## config.mk

```make
export PLATFORM = ihp-sg13g2
export DESIGN_NAME = rv32i_mc_ctrl
export DESIGN_NICKNAME = d
export VERILOG_FILES = /design/src/rtl/rv32i_mc_ctrl.sv
export SDC_FILE = /design/constraint.sdc
export NUM_CORES = 1
export LEC_CHECK = 0
export BUFFER_PORTS_ARGS = -buffer_cell sg13g2_buf_4
export CAP_MARGIN = 20
export CORE_MARGIN = 22
export CORE_UTILIZATION = 38
export CTS_CLUSTER_DIAMETER = 50
export DETAILED_ROUTE_END_ITERATION = 16
export PLACE_DENSITY = 0.83
export SYNTH_ARGS = -nofsm -noshare
export SYNTH_HDL_FRONTEND = slang
export SYNTH_SLANG_ARGS = --single-unit
export TNS_END_PERCENT = 10
```

## constraint.sdc

```tcl
create_clock -name clk -period 0.9 [get_ports clk]
set_input_delay 0.135 -clock clk [delete_from_list [all_inputs] [get_ports clk]]
set_output_delay 0.135 -clock clk [all_outputs]
set_load 0.05 [all_outputs]
```

## src/rtl/rv32i_mc_ctrl.sv

```systemverilog
// rtl/rv32i_mc_ctrl.sv - multi-cycle FETCH/DECODE/EXEC/MEM/WB sequencing controller for RV32I
// Optional retired-instruction and cycle counters: define RV32I_CTRL_PERF_CNT_EN.
module rv32i_mc_ctrl #(
    parameter logic [1:0] RESET_PC_SEL = 2'd0
) (
    input  logic        clk,
    input  logic        rst,
    input  logic [15:0] opcode,
    input  logic        br_taken,
    output logic        imem_req,
    input  logic        imem_ack,
    output logic        ir_we,
    output logic        dmem_req,
    output logic        dmem_we,
    input  logic        dmem_ack,
    output logic        rf_we,
    output logic        pc_we,
    output logic [1:0]  pc_src,
    output logic [1:0]  wb_sel,
    output logic        alu_a_sel,
    output logic        alu_b_sel,
    output logic        halt,
    output logic [31:0] cycle_cnt,
    output logic [31:0] instret_cnt
);
    typedef enum logic [2:0] {
        FETCH  = 3'd0,
        DECODE = 3'd1,
        EXEC   = 3'd2,
        MEM    = 3'd3,
        WB     = 3'd4,
        TRAP   = 3'd5
    } state_t;

    state_t     state;
    state_t     state_next;
    logic       taken_q;
    logic [6:0] major;
    logic       is_r, is_i, is_load, is_store, is_branch;
    logic       is_lui, is_auipc, is_jal, is_jalr, legal;
    logic       unused_opcode_bits;

    assign major              = opcode[6:0];
    assign unused_opcode_bits = ^opcode[15:7];

    assign is_r      = (major == 7'b0110011);
    assign is_i      = (major == 7'b0010011);
    assign is_load   = (major == 7'b0000011);
    assign is_store  = (major == 7'b0100011);
    assign is_branch = (major == 7'b1100011);
    assign is_lui    = (major == 7'b0110111);
    assign is_auipc  = (major == 7'b0010111);
    assign is_jal    = (major == 7'b1101111);
    assign is_jalr   = (major == 7'b1100111);
    assign legal     = is_r | is_i | is_load | is_store | is_branch |
                       is_lui | is_auipc | is_jal | is_jalr;

    always_ff @(posedge clk) begin
        if (rst) begin
            state   <= FETCH;
            taken_q <= 1'b0;
        end else begin
            state <= state_next;
            if (state == EXEC) begin
                taken_q <= br_taken;
            end
        end
    end

    // Reset gates every output combinationally so a pending request drops while rst is held.
    always_comb begin
        state_next = state;
        imem_req   = 1'b0;
        ir_we      = 1'b0;
        dmem_req   = 1'b0;
        dmem_we    = 1'b0;
        rf_we      = 1'b0;
        pc_we      = 1'b0;
        pc_src     = 2'd0;
        wb_sel     = 2'd0;
        alu_a_sel  = 1'b0;
        alu_b_sel  = 1'b0;
        halt       = 1'b0;
        if (rst) begin
            pc_src = RESET_PC_SEL;
        end else begin
            case (state)
                FETCH: begin
                    imem_req = 1'b1;
                    ir_we    = imem_ack;
                    if (imem_ack) begin
                        state_next = DECODE;
                    end
                end
                DECODE: begin
                    state_next = legal ? EXEC : TRAP;
                end
                EXEC: begin
                    alu_a_sel  = is_auipc | is_jal | is_branch;
                    alu_b_sel  = ~(is_r | is_branch);
                    state_next = (is_load | is_store) ? MEM : WB;
                end
                MEM: begin
                    dmem_req = 1'b1;
                    dmem_we  = is_store;
                    if (dmem_ack) begin
                        state_next = WB;
                    end
                end
                WB: begin
                    pc_we  = 1'b1;
                    rf_we  = ~(is_store | is_branch);
                    if (is_load) begin
                        wb_sel = 2'd1;
                    end else if (is_jal | is_jalr) begin
                        wb_sel = 2'd2;
                    end
                    if (is_jal | (is_branch & taken_q)) begin
                        pc_src = 2'd1;
                    end else if (is_jalr) begin
                        pc_src = 2'd2;
                    end
                    state_next = FETCH;
                end
                TRAP: begin
                    halt = 1'b1;
                end
                default: begin
                    state_next = FETCH;
                end
            endcase
        end
    end

`ifdef RV32I_CTRL_PERF_CNT_EN
    logic [31:0] cycle_q;
    logic [31:0] instret_q;

    always_ff @(posedge clk) begin
        if (rst) begin
            cycle_q   <= 32'd0;
            instret_q <= 32'd0;
        end else begin
            cycle_q <= cycle_q + 32'd1;
            if (state == WB) begin
                instret_q <= instret_q + 32'd1;
            end
        end
    end

    assign cycle_cnt   = cycle_q;
    assign instret_cnt = instret_q;
`else
    assign cycle_cnt   = 32'd0;
    assign instret_cnt = 32'd0;
`endif

endmodule
```

==> results of run 1 <==
-- cells in the mapped netlist, types with 2 or more instances --
library cell | instances | area, um2
nor4_2 | 3 | 65.3
a21oi_1 | 4 | 36.3
and2_1 | 4 | 36.3
nand3_1 | 4 | 36.3
a21o_1 | 2 | 25.4
buf_1 | 64 | 464
nand2b_1 | 5 | 45.4
inv_1 | 6 | 32.7
nand3b_1 | 3 | 38.1
dfrbpq_1 | 4 | 196
nand4_1 | 3 | 32.7
xor2_1 | 2 | 29.0
nor2b_1 | 4 | 36.3
nand2_1 | 5 | 36.3
and4_1 | 2 | 29.0
nor2_1 | 4 | 29.0
nor3_1 | 6 | 54.4
o21ai_1 | 5 | 45.4
buf_4 | 2 | 29.0
a221oi_1 | 3 | 43.5
buf_8 | 2 | 47.2
-- routing by layer --
metal   up-vias  part of all wire  track usage
Metal1      488                 -            -
Metal2      375              0.54        0.142
Metal3       25              0.44       0.0925
Metal4        4             0.020            0
Metal5        -            0.0035            0
-- power groups by stage --
| stage | Combinational, uW | Clock [uW] | Sequential [uW] |
|---|---|---|---|
| final | 1210 | 129 | 379 |
| after global routing | 1290 | 152 | 385 |
| after CTS | 1140 | 133 | 373 |
| after detailed placement | 1000 | 0 | 372 |
| after global placement | 986 | 0 | 370 |
| after floorplan | 781 | 0 | 363 |
-- critical path, stage by stage (launching register included) --
cell and delay, ns:
dfrbpq_2 0.21, buf_2 0.09, nor2_2 0.08, nand3b_1 0.15, nor3_2 0.14, buf_8 0.12
-- final cells by class --
| cell class | count | area share |
|---|---|---|
| Sequential cell | 4 | 0.0874 |
| Inverter | 6 | 0.0150 |
| Clock buffer | 4 | 0.0150 |
| Tie cell | 68 | 0.214 |
| Multi-Input combinational cell | 64 | 0.314 |
| Timing Repair Buffer | 68 | 0.354 |
-- sequential cells by signal (all words and copies together) (netlist names) --
signal   count
state        3
taken_q      1
-- what timing repair did --
item,CTS,global route
cloned,0,0
pin swaps,9,3
setup buffers,7,0
resized for setup,16,6
endpoints found under the setup margin,16,17
-- final timing paths --
| check | start | to | slack [ns] | cells past startpoint |
|---|---|---|---|---|
| worst max-delay path | state[0] | alu_a_sel | -0.16 | 5 |
| worst min-delay path | br_taken | taken_q | 0.17 | 3 |
| worst max register to register | state[0] | taken_q | -0.13 | 10 |
| worst min register to register | taken_q | taken_q | 0.34 | 2 |
-- cells by family after synthesis --
group | count (synthesis) | synth area share
flip-flops | 4 | 0.134
other | 2 | 0.00993
AND/OR/NAND/NOR | 48 | 0.341
XOR/XNOR | 2 | 0.0199
buffers and inverters | 74 | 0.392
AO/OA/AOI/OAI | 14 | 0.103
-- layout by cell type, fill, tap and decap left out --
cell type / instances
nor3_1: 2
inv_2: 1
nand3b_1: 3
a21oi_1: 3
o21ai_1: 5
and2_1: 4
nand3_1: 4
nor2b_1: 4
a21oi_2: 1
buf_8: 13
dfrbpq_1: 1
nand2_1: 5
or2_1: 1
inv_1: 5
buf_2: 8
nor2_1: 1
buf_1: 37
xor2_1: 2
buf_4: 14
or3_1: 1
nand2b_1: 5
nand4_1: 3
nor3_2: 4
a221oi_1: 3
nor4_1: 1
nor4_2: 3
nor2_2: 4
dfrbpq_2: 3
a21o_1: 2
tiehi: 4
tielo: 64
or4_2: 1
and4_1: 2
-- metrics by stage --
step | util | setup WS [ns] | hold slack (ns) | area, um2
2_1_floorplan | - | -0.541 | 0.245 | 1970
3_3_place_gp | 0.550 | -0.109 | 0.315 | 2060
3_5_place_dp | 0.550 | -0.0898 | 0.319 | 2060
4_1_cts | 0.605 | -0.157 | 0.167 | 2260
5_1_grt | 0.615 | -0.219 | 0.150 | 2300
6_report | 0.615 | -0.161 | 0.168 | 2300
==> results.md, run 1 <==
- The flow ran to the end, but the final reports show violations.
- The final reports fail on setup timing.
- The combinational fraction of design power is 0.703.
- The total overflow reported by the global router is 0.
- After detailed routing, the average wire length per cell comes to approximately 22 um.
- The synthesized design contains 4 register bits.
- The overall routed net length is 4.61 mm.
- The later-pin clock latency in the skew report is 0.14 ns.
- The switching portion of total power is 0.483.
- The ratio of total power to cell area is between 700 and 800 nW/um2.
- The number of global-route vias before repair is 980.
- The die boundary width is roughly 110 um.
- The sequential fraction of design power is 0.221.
- Along the worst path, the maximum fanout reaches 6.
- The max-fanout violation count is 0.
- The portion of the post-synthesis area used by sequential elements is 0.134.
- The path class of the tightest hold or removal check is input port to flip-flop.
- After routing, the total negative slack on setup checks comes to -1.39 ns.
- For this run, the number of Yosys warnings is 1.
- Total power for the finished layout comes to 1710 uW.
- The maximum clock path buffer count is 2.
- The number of buffers inserted for hold repair after clock tree synthesis is 0.
- Setup repair after global routing could not meet its margin everywhere.
- 0 antenna diodes ended up in the layout.
- The share of layout cells above drive strength 1 is 0.243.
- In this run the tool buffered the top-level ports with 24 buffer cells.
- By startpoint and endpoint, the worst setup path is classified as flip-flop to output pin.
- The slew at the pin closest to its max-slew limit is 0.194 ns.
- The critical path capture point type is an output pin.
- In the routed design, unresolved DRC markers number 0.
- The starting density of the core is 0.391.
- The clock drives 4 sinks.
- Entering global routing, the biggest net connects 9 pins.
- In this run the count of I/O pins placed on the die edge is 98.
- The highest ir drop seen on vdd is 8770 uV.
- The routed length on Metal3 is slightly above 2 mm.
- The distinct cell type count of the synthesized netlist is 28.
- The net count reported at finish is 236.
- Fill cells in the final layout number roughly 210.
- After detailed placement, the design holds a cell count of a little over 200.
- The first-pass detailed-route iteration total is 4.
- The number of DRC violations after detailed-routing iteration 0 is 45.
- The internal power of the cells totals roughly 890 uW.
- In the final layout, the multi-input gates occupy 724 um2.
- The count of nets left with antenna violations once routing finished came out at 0.
- The setup-violating endpoint count in the final report is 17.
- The prevailing post-synth register cell is dfrbpq_1.
- The mean post-synth cell area is 10.2 um2.
- Counting the buffers created by CTS gives 3.
- The buffer cell driving the clock tree root is buf_2.
- The count of endpoints failing hold in the final timing report is 0.
- The setup skew after layout is 0.00661 ns.
- Detailed placement ended at an HPWL of 4.03 mm.
- The count of mapped cells out of synthesis is roughly 140.
- After layout, the worst setup slack is -0.161 ns.
- The maximum achievable frequency is 943 MHz.
- Measured against its own limit, the worst slew margin works out to 0.923.
- The number of antenna violations at the first check in global routing is 0.
- After detailed routing, the wire length on Metal2 is about 2.5 mm.
- The standard cell core area is 3740 um2.
- The number of rows created at floorplan is 16.
- The floorplan step defined a die boundary enclosing 11200 um2.
- Across every metal layer, demand over resource in global routing totals 0.0570.
- The routability congestion estimate is roughly 0.6.
- The final-report max-slew violation count is 0.
- The well-tap cell count is 0.
- After detailed routing, the Metal4 layer carries 93 um of wire.
- In the routed layout, each cell is associated on average with a via count of 4.17.
- The detailed router placed between 800 and 900 vias in this run.
- The share of total power in the clock network is 0.075.
- For this run, the number of standard cells in the final layout without fillers is roughly 210.
- Data arrives at the worst endpoint at ~0.93 ns.
- The share of the cycle needed by the critical path after routing is 1.18.
- The area of the mapped netlist is approximately 1500 um2.
- In this run the vertical extent of the chip is between 100 and 150 um.
- The clock slew seen by the registers of the worst setup and hold paths is roughly 0.040 ns.
- Relative to the synthesized area, the layout overhead comes to 57.6%.
- The data required time of the critical path is ~0.76 ns.
- The static leakage is 0.106 uW.
- The power dissipated by switching net loads is 827 uW.
- The tool flagged a number of max-cap violations equal to 0.
- The routed design could run at a clock period as short as 1.06 ns.
- Registers take 201 um2.
- The first-pass GRT wire length is 6.74 mm.
- The TritonCTS clock tree is done.
- The startpoint type of the worst setup path is a flip-flop.
- The maximum level of the CTS H-tree is 1.
No activity file was read; power rests on OpenSTA's default activity.
==> inputs of run 2 (changes only) <==
- clock period: 0.9 -> 1 ns (I/O delays scaled with it)
==> run 2 against run 1 <==
Compared with the run above:
- the run still ends with setup timing unresolved
- non-clock buffer count is 21 lower
- core utilization down 4.8 points
- cell area is 7.9% lower
- highest routed layer is now Metal4
- combinational power fell by 20%
- critical path type unchanged
- cell count is 9.8% lower
- routed wire length fell by 1.6%
- critical endpoint is now alu_b_sel
- largest power group unchanged
==> results.md, run 2 (synthesis gave the netlist of run 1 again) <==
- The flow ran to the end, but the final reports show violations.
- The checks that failed: setup timing.
- The worst hold path was traced through 2 stages.
- Summed over all nets, wire length on Metal4 after detailed routing comes to 41 um.
- The minimum setup slack among reg-to-reg paths is around 0.02 ns.
- The post-route minimum period is about 1.1 ns.
- The detailed-route wire length per cell is 23.5 um.
- The headroom to the max-slew limit is 0.922.
- Excluding fillers, the count of instances in the completed layout stands at 193.
- The share of total power dissipated in sequential elements is 0.240.
- The setup-violating endpoint count in the final report is 8.
- 98 I/O pins were placed.
- The die is 106 um wide.
- The number of global-route vias before repair was 905.
- The count of buffering cells on the critical path with inverters included is 3.
- The wire-length estimate of the detail-placed layout is 3.86 mm.
- The worst setup path is captured at an output pin.
- The register name with the most flops is state.
- Cell internal power was estimated by the tool at about 700 uW.
- The startpoint type of the worst setup path is a flip-flop.
- Of the total power, the share spent switching nets is 0.508.
- The worst hold-check slack is 0.158 ns.
- The maximum clock path buffer count is 2.
- In the final layout, the registers with the most flip-flops are state (3), taken_q (1).
- The largest single stage delay on the critical path is ~0.20 ns.
- Traced cell by cell, the critical path runs through buf_2 -> nor2_2 -> nand3b_1 -> buf_1 -> nor2b_2 -> buf_8.
- The number of DRC violations after detailed routing is 0.
- Across every metal layer, demand over resource in global routing totals 0.0545.
- After clock tree synthesis, the clock-pin slew on the worst setup and hold paths is around 0.04 ns.
- The slowest stage of the critical path belongs to the cell dfrbpq_2.
- The worst register-to-register path has a depth of 5.
- In the layout the commonest cells are tielo, buf_1, buf_4, buf_8, buf_2.
- In this run the static leakage power is 0.115 uW.
- The growth of design area from synthesis to finish is 45.2%.
- The standard cell core area is 3740 um2.
- The floorplan step defined a die boundary enclosing 11200 um2.
- The area of all placed cells without fillers is roughly 2100 um2.
- The worst path setup slack after routing is -0.0832 ns.
- In this run the worst path has a maximum fanout of 5.
- The port buffer count is 24.
- The sum of routed wire segments on Metal2 is 2.41 mm.
- The final-report max-slew violation count came to 0.
- The ratio of total power to cell area is 668 nW/um2.
- The combinational fraction of design power is 0.680.
- The pin count of the biggest net entering global routing is 9.
- The number of clock buffers inserted by TritonCTS is 3.
- The cell count along the critical path is 6.
- The number of vias per cell is 4.25.
- The buffer cell driving the clock tree root is buf_2.
- The antenna diode count is 0.
- The most common cell after layout, fill and taps aside is tielo.
- The data arrival at the endpoint of the critical path is 0.93 ns.
- The starting density of the core is 0.391.
- The max-fanout violation count is 0.
- In this run the remaining antenna-violating nets after routing total 0.
- Of the available clock period, the critical path in the final layout requires 1.08.
- The overall routed net length is 4.54 mm.
- The TritonCTS clock tree is done.
- VDD sags by at most 10200 uV.
- The total overflow reported by the global router is 0.
- The data required time of the critical path is about 0.85 ns.
- The maximum level of the CTS H-tree is 1.
- The vertical extent of the die is 106 um.
- The detailed router finished its first iteration with 36 violations.
- The number of max-cap violations is 0.
- The setup skew after layout is approximately 0.007 ns.
- The family of cells with the greatest summed delay on the critical path is buffers and inverters.
- The count of endpoints failing hold in the final timing report was 0.
- The cell area reported after detailed placement is just under 2000 um2.
- Summing over every cut layer, the via total after detailed routing is about 800.
- The share of total power dissipated in the clock network is 0.081.
- Clock latency on the worst-skew pair, taken at its later pin, is 0.14 ns.
- The clock net in this run drives a total of 4 sinks.
- The net count of the finished layout is 215.
- Of the cells placed in the final design, the portion with a size suffix greater than 1 is 0.275.
- The cell total after placement is 184.
- The routed length on Metal3 is 2.09 mm.
- The number of rows created at floorplan is 16.
- The well-tap cell count is 0.
- At the end of routability-driven placement, the weighted congestion stood at 0.598.
- The first TritonRoute pass finished after 4 iterations.
- The register with the most flip-flops in the layout has 3 of them.
- Setup repair after global routing could not meet its margin everywhere.
- The number of antenna violations at the first check in global routing is 0.
- The path class of the tightest hold or removal check is input port to flip-flop.
- Timing would allow up to 923 MHz.
- For the pin with the worst max-slew slack, the measured transition is between 0.15 and 0.2 ns.
- In this run the power spent charging and discharging nets is 721 uW.
- The first global-routing pass estimated 6.46 mm of wire.
- The kind of critical path is flip-flop to output pin.
-- run 2: cell count changes in the layout (fill, tap and decap cells not counted) --
cell and delta:
buf_8 -3, buf_2 +1, nor2b_2 +1, nor2b_1 -1
buf_4 +2, buf_1 -21
-- run 2: through the flow --
stage               power (uW)  TNS, ns  utilization  setup WS, ns
CTS                       1370   -0.291        0.562       -0.0523
detailed placement        1170   -0.111        0.514       -0.0499
global placement          1170   -0.111        0.514       -0.0492
global route              1480    -1.09        0.567        -0.163
floorplan                 1030    -2.70            -        -0.456
finish                    1420   -0.391        0.567       -0.0832
-- run 2: final cells by class --
type	count	area (um2)
fill	221	1620
multi-input combinational	64	728
timing repair buffer	47	631
tie	68	494
sequential	4	201
clock buffer	4	34.5
inverter	6	34.5
-- run 2: worst paths after layout --
path / endpoint / from
setup reg to reg: state[1] / state[1]
hold / removal: taken_q / rst
hold reg to reg: taken_q / taken_q
setup / recovery: alu_b_sel / state[2]
-- run 2: worst register-to-register path, stage delays in order (launching register included) --
cell and delay, ns:
dfrbpq_2 0.22, buf_2 0.15, nand2b_1 0.10, o21ai_1 0.16
nor3_1 0.09, a221oi_1 0.14
-- run 2: routing by layer --
layer | vias to the layer above | part of all wire | global-route usage
Metal1 | 444 | - | -
Metal2 | 367 | 0.53 | 0.134
Metal3 | 10 | 0.46 | 0.0895
Metal4 | 0 | 0.0090 | 0
Metal5 | - | 0 | 0
-- run 2: power groups by stage --
stage	combinational (uW)	sequential (uW)	clock [uW]
after global placement	829	340	0
after CTS	915	337	117
final	965	340	114
after detailed placement	831	341	0
after floorplan	703	326	0
after global routing	1010	345	126
-- run 2: what timing repair did --
item	4_1_cts	5_1_grt
setup buffers	5	0
setup endpoints to repair	11	13
hold buffers	0	0
cloned	0	0
gates resized for setup	15	4
pin swaps	6	3
endpoints found under the hold margin	0	0
==> inputs of run 3 (changes only) <==
- clock period: 1 -> 1.1 ns (I/O delays scaled with it)
==> run 3 against run 2 <==
Compared with the run above:
- the flow still finishes with violations (setup timing)
- critical path depth stayed put
- core utilization down 3.3 points
- clock power fell by 9%
- combinational power shrank 20%
- routed wire length is 4.1% lower
- global-route usage decreased by 0.29 points
- sequential share of layout area increased by 0.59 points
- hold slack improved by 0.024 ns
- worst setup slack better by 0.058 ns
- flip-flop and latch count unchanged
- clock-buffer cell count unchanged
- cell area shrank 5.8%
- critical endpoint is now wb_sel[0]
==> results.md, run 3 (synthesis gave the netlist of run 1 again) <==
- The die boundary width is between 100 and 150 um.
- The number of I/O pins is 98.
- The max-fanout violation count is 0.
- The post-route minimum period is between 1 and 1.5 ns.
- The number of flip-flops under the largest register name is 3.
- The maximum achievable frequency is 889 MHz.
- The share of the cycle needed by the critical path after routing is 1.02.
- The slew at the pin closest to its max-slew limit is 0.212 ns.
- The number of global-route vias before repair came to 830.
- The worst path setup slack after routing is -0.0249 ns.
- The post-placement worst setup slack is 0.0102 ns.
- The detailed-route wire length per cell is roughly 24 um.
- The highest-delay cell along the critical path is dfrbpq_2.
- The total overflow reported by the global router is 0.
- The final layout contains routed wiring with a total length of 4.35 mm.
- The worst hold path belongs to the class input port to flip-flop.
- The headroom to the max-slew limit is 0.915.
- In this run the number of H-tree levels came out at 1.
- Counting instances, the worst hold path has a depth of 2.
- The run finished, with violations left.
- The number of antenna violations at the first check in global routing was 0.
- The later-pin clock latency in the skew report is 0.14 ns.
- Setup repair after global routing could not meet its margin everywhere.
- The ratio of total power to cell area is 602 nW/um2.
- The well-tap cell count is 0.
- Across the VDD grid, the largest voltage drop is between 5000 and 6000 uV.
- The final-report max-slew violation count is 0.
- The initialized floorplan defines 16 standard-cell rows.
- Leaving out fill and tap cells, the most frequent cell in the layout is tielo.
- In the routed design, unresolved DRC markers number 0.
- Max-cap violations in this run came to 0.
- The data required time of the critical path is 0.94 ns.
- The floorplan step set the die height to 106 um.
- The detailed router placed 774 vias in this run.
- The data arrival at the endpoint of the critical path is 0.96 ns.
- In the final layout, the share of cells above drive strength 1 is 0.250.
- The kind of critical path is flip-flop to output pin.
- Compared with the post-synthesis result, the final layout area differs by 36.7%.
- The register name with the most flops is state.
- The finished cells cover between 1500 and 2000 um2.
- The setup skew after layout is roughly 0.0054 ns.
- The pre-antenna-repair detailed-routing pass consisted of 4 iterations.
- In the final layout, the registers with the most flip-flops are state (3), taken_q (1).
- After the first detailed-routing iteration, the DRC count stood at 41.
- Clock-pin slew was measured on the worst setup and hold paths at around 0.040 ns.
- The TritonCTS clock tree is done.
- The total area inside the core boundary comes to 3740 um2.
- The analysis attributes to cell leakage a power of ~0.12 uW.
- The maximum clock path buffer count is 2.
- The pin count of the biggest net entering global routing is 8.
- The first global-routing pass estimated 6.11 mm of wire.
- For this design, the sink count on the clock tree is 4.
- The largest single stage delay on the critical path is 0.23 ns.
- For the worst flop-to-flop path, the logic depth is 6.
- The critical path goes through inv_4 -> nor4_2 -> buf_1 -> nand3_1 -> nor2_1 -> buf_4.
- Once detailed placement completed, the half-perimeter wirelength came to 3.83 mm.
- The worst setup path is captured at an output pin.
- The number of clock buffers inserted by TritonCTS is 3.
- The count of endpoints failing hold in the final timing report is 0.
- The starting density of the core is 0.391.
- The worst setup path is launched from a flip-flop.
- The setup-violating endpoint count in the final report is 4.
- The final antenna-violating net count is 0.
- The congestion estimate from routability-driven global placement came to 0.597.
- In the layout the commonest cells are tielo, buf_4, buf_1.
- In this run the worst path has a maximum fanout of 6.
- The port buffer count is 24.
- The number of hold buffers added after CTS was 0.
- The antenna diode count is 0.
- The net count reported at finish is 206.
- After detailed routing, the number of vias per cell comes to 4.21.
- The buffer cell driving the clock tree root is buf_2.
- The overall die area is 11200 um2.
- The final reports fail on setup timing.
- Summing all placed instances gives a cell area of 1830 um2.
- The overall global routing resource usage is 0.0516.
[run 3: cell types whose count changed in the layout (fill, tap and decap cells not counted), sizes merged]
| cell | delta |
|---|---|
| buf | -9 |
[run 3: worst paths after layout]
kind / to / slack, ns / startpoint
min reg2reg: taken_q / 0.33 / taken_q
min: taken_q / 0.18 / rst
max: wb_sel[0] / -0.02 / state[2]
max reg2reg: state[2] / 0.06 / state[2]
[run 3: layout make-up]
| cell class | instances | area, um2 |
|---|---|---|
| Clock buffer | 4 | 34.5 |
| Fill cell | 237 | 1750 |
| Inverter | 6 | 38.1 |
| Multi-Input combinational cell | 64 | 720 |
| Sequential cell | 4 | 201 |
| Tie cell | 68 | 494 |
| Timing Repair Buffer | 38 | 512 |
[run 3: what timing repair did]
item / in CTS / in global routing
setup buffers: 2 / 4
pin swaps: 4 / 4
setup endpoints to repair: 10 / 10
resized for setup: 7 / 7
[run 3: metal layers]
metal	wire (um)	track usage
Metal2	2390	0.129
Metal3	1940	0.0833
Metal4	21	0
Metal5	0	0
[run 3: worst max-delay path, delay by kind of cell (launching register included)]
family / cells / cell delay [ns]
buf+inv: 3 / 0.29
flops: 1 / 0.23
simple gates: 3 / 0.31
[run 3: report_power, final]
| group | internal, uW | switching (uW) |
|---|---|---|
| sequential | 272 | 56.6 |
| combinational | 241 | 531 |
| clock | 63.4 | 40.5 |
[run 3: stage by stage]
step | std cells | hold slack, ns | TNS (ns) | util | total power (uW)
after floorplan | 210 | 0.275 | -1.97 | - | 936
after global placement | 174 | 0.318 | 0 | 0.489 | 1020
after detailed placement | 174 | 0.319 | 0 | 0.489 | 1020
after CTS | 180 | 0.173 | -0.0460 | 0.514 | 1150
after global routing | 184 | 0.179 | -0.497 | 0.534 | 1280
final | 184 | 0.182 | -0.0447 | 0.534 | 1200
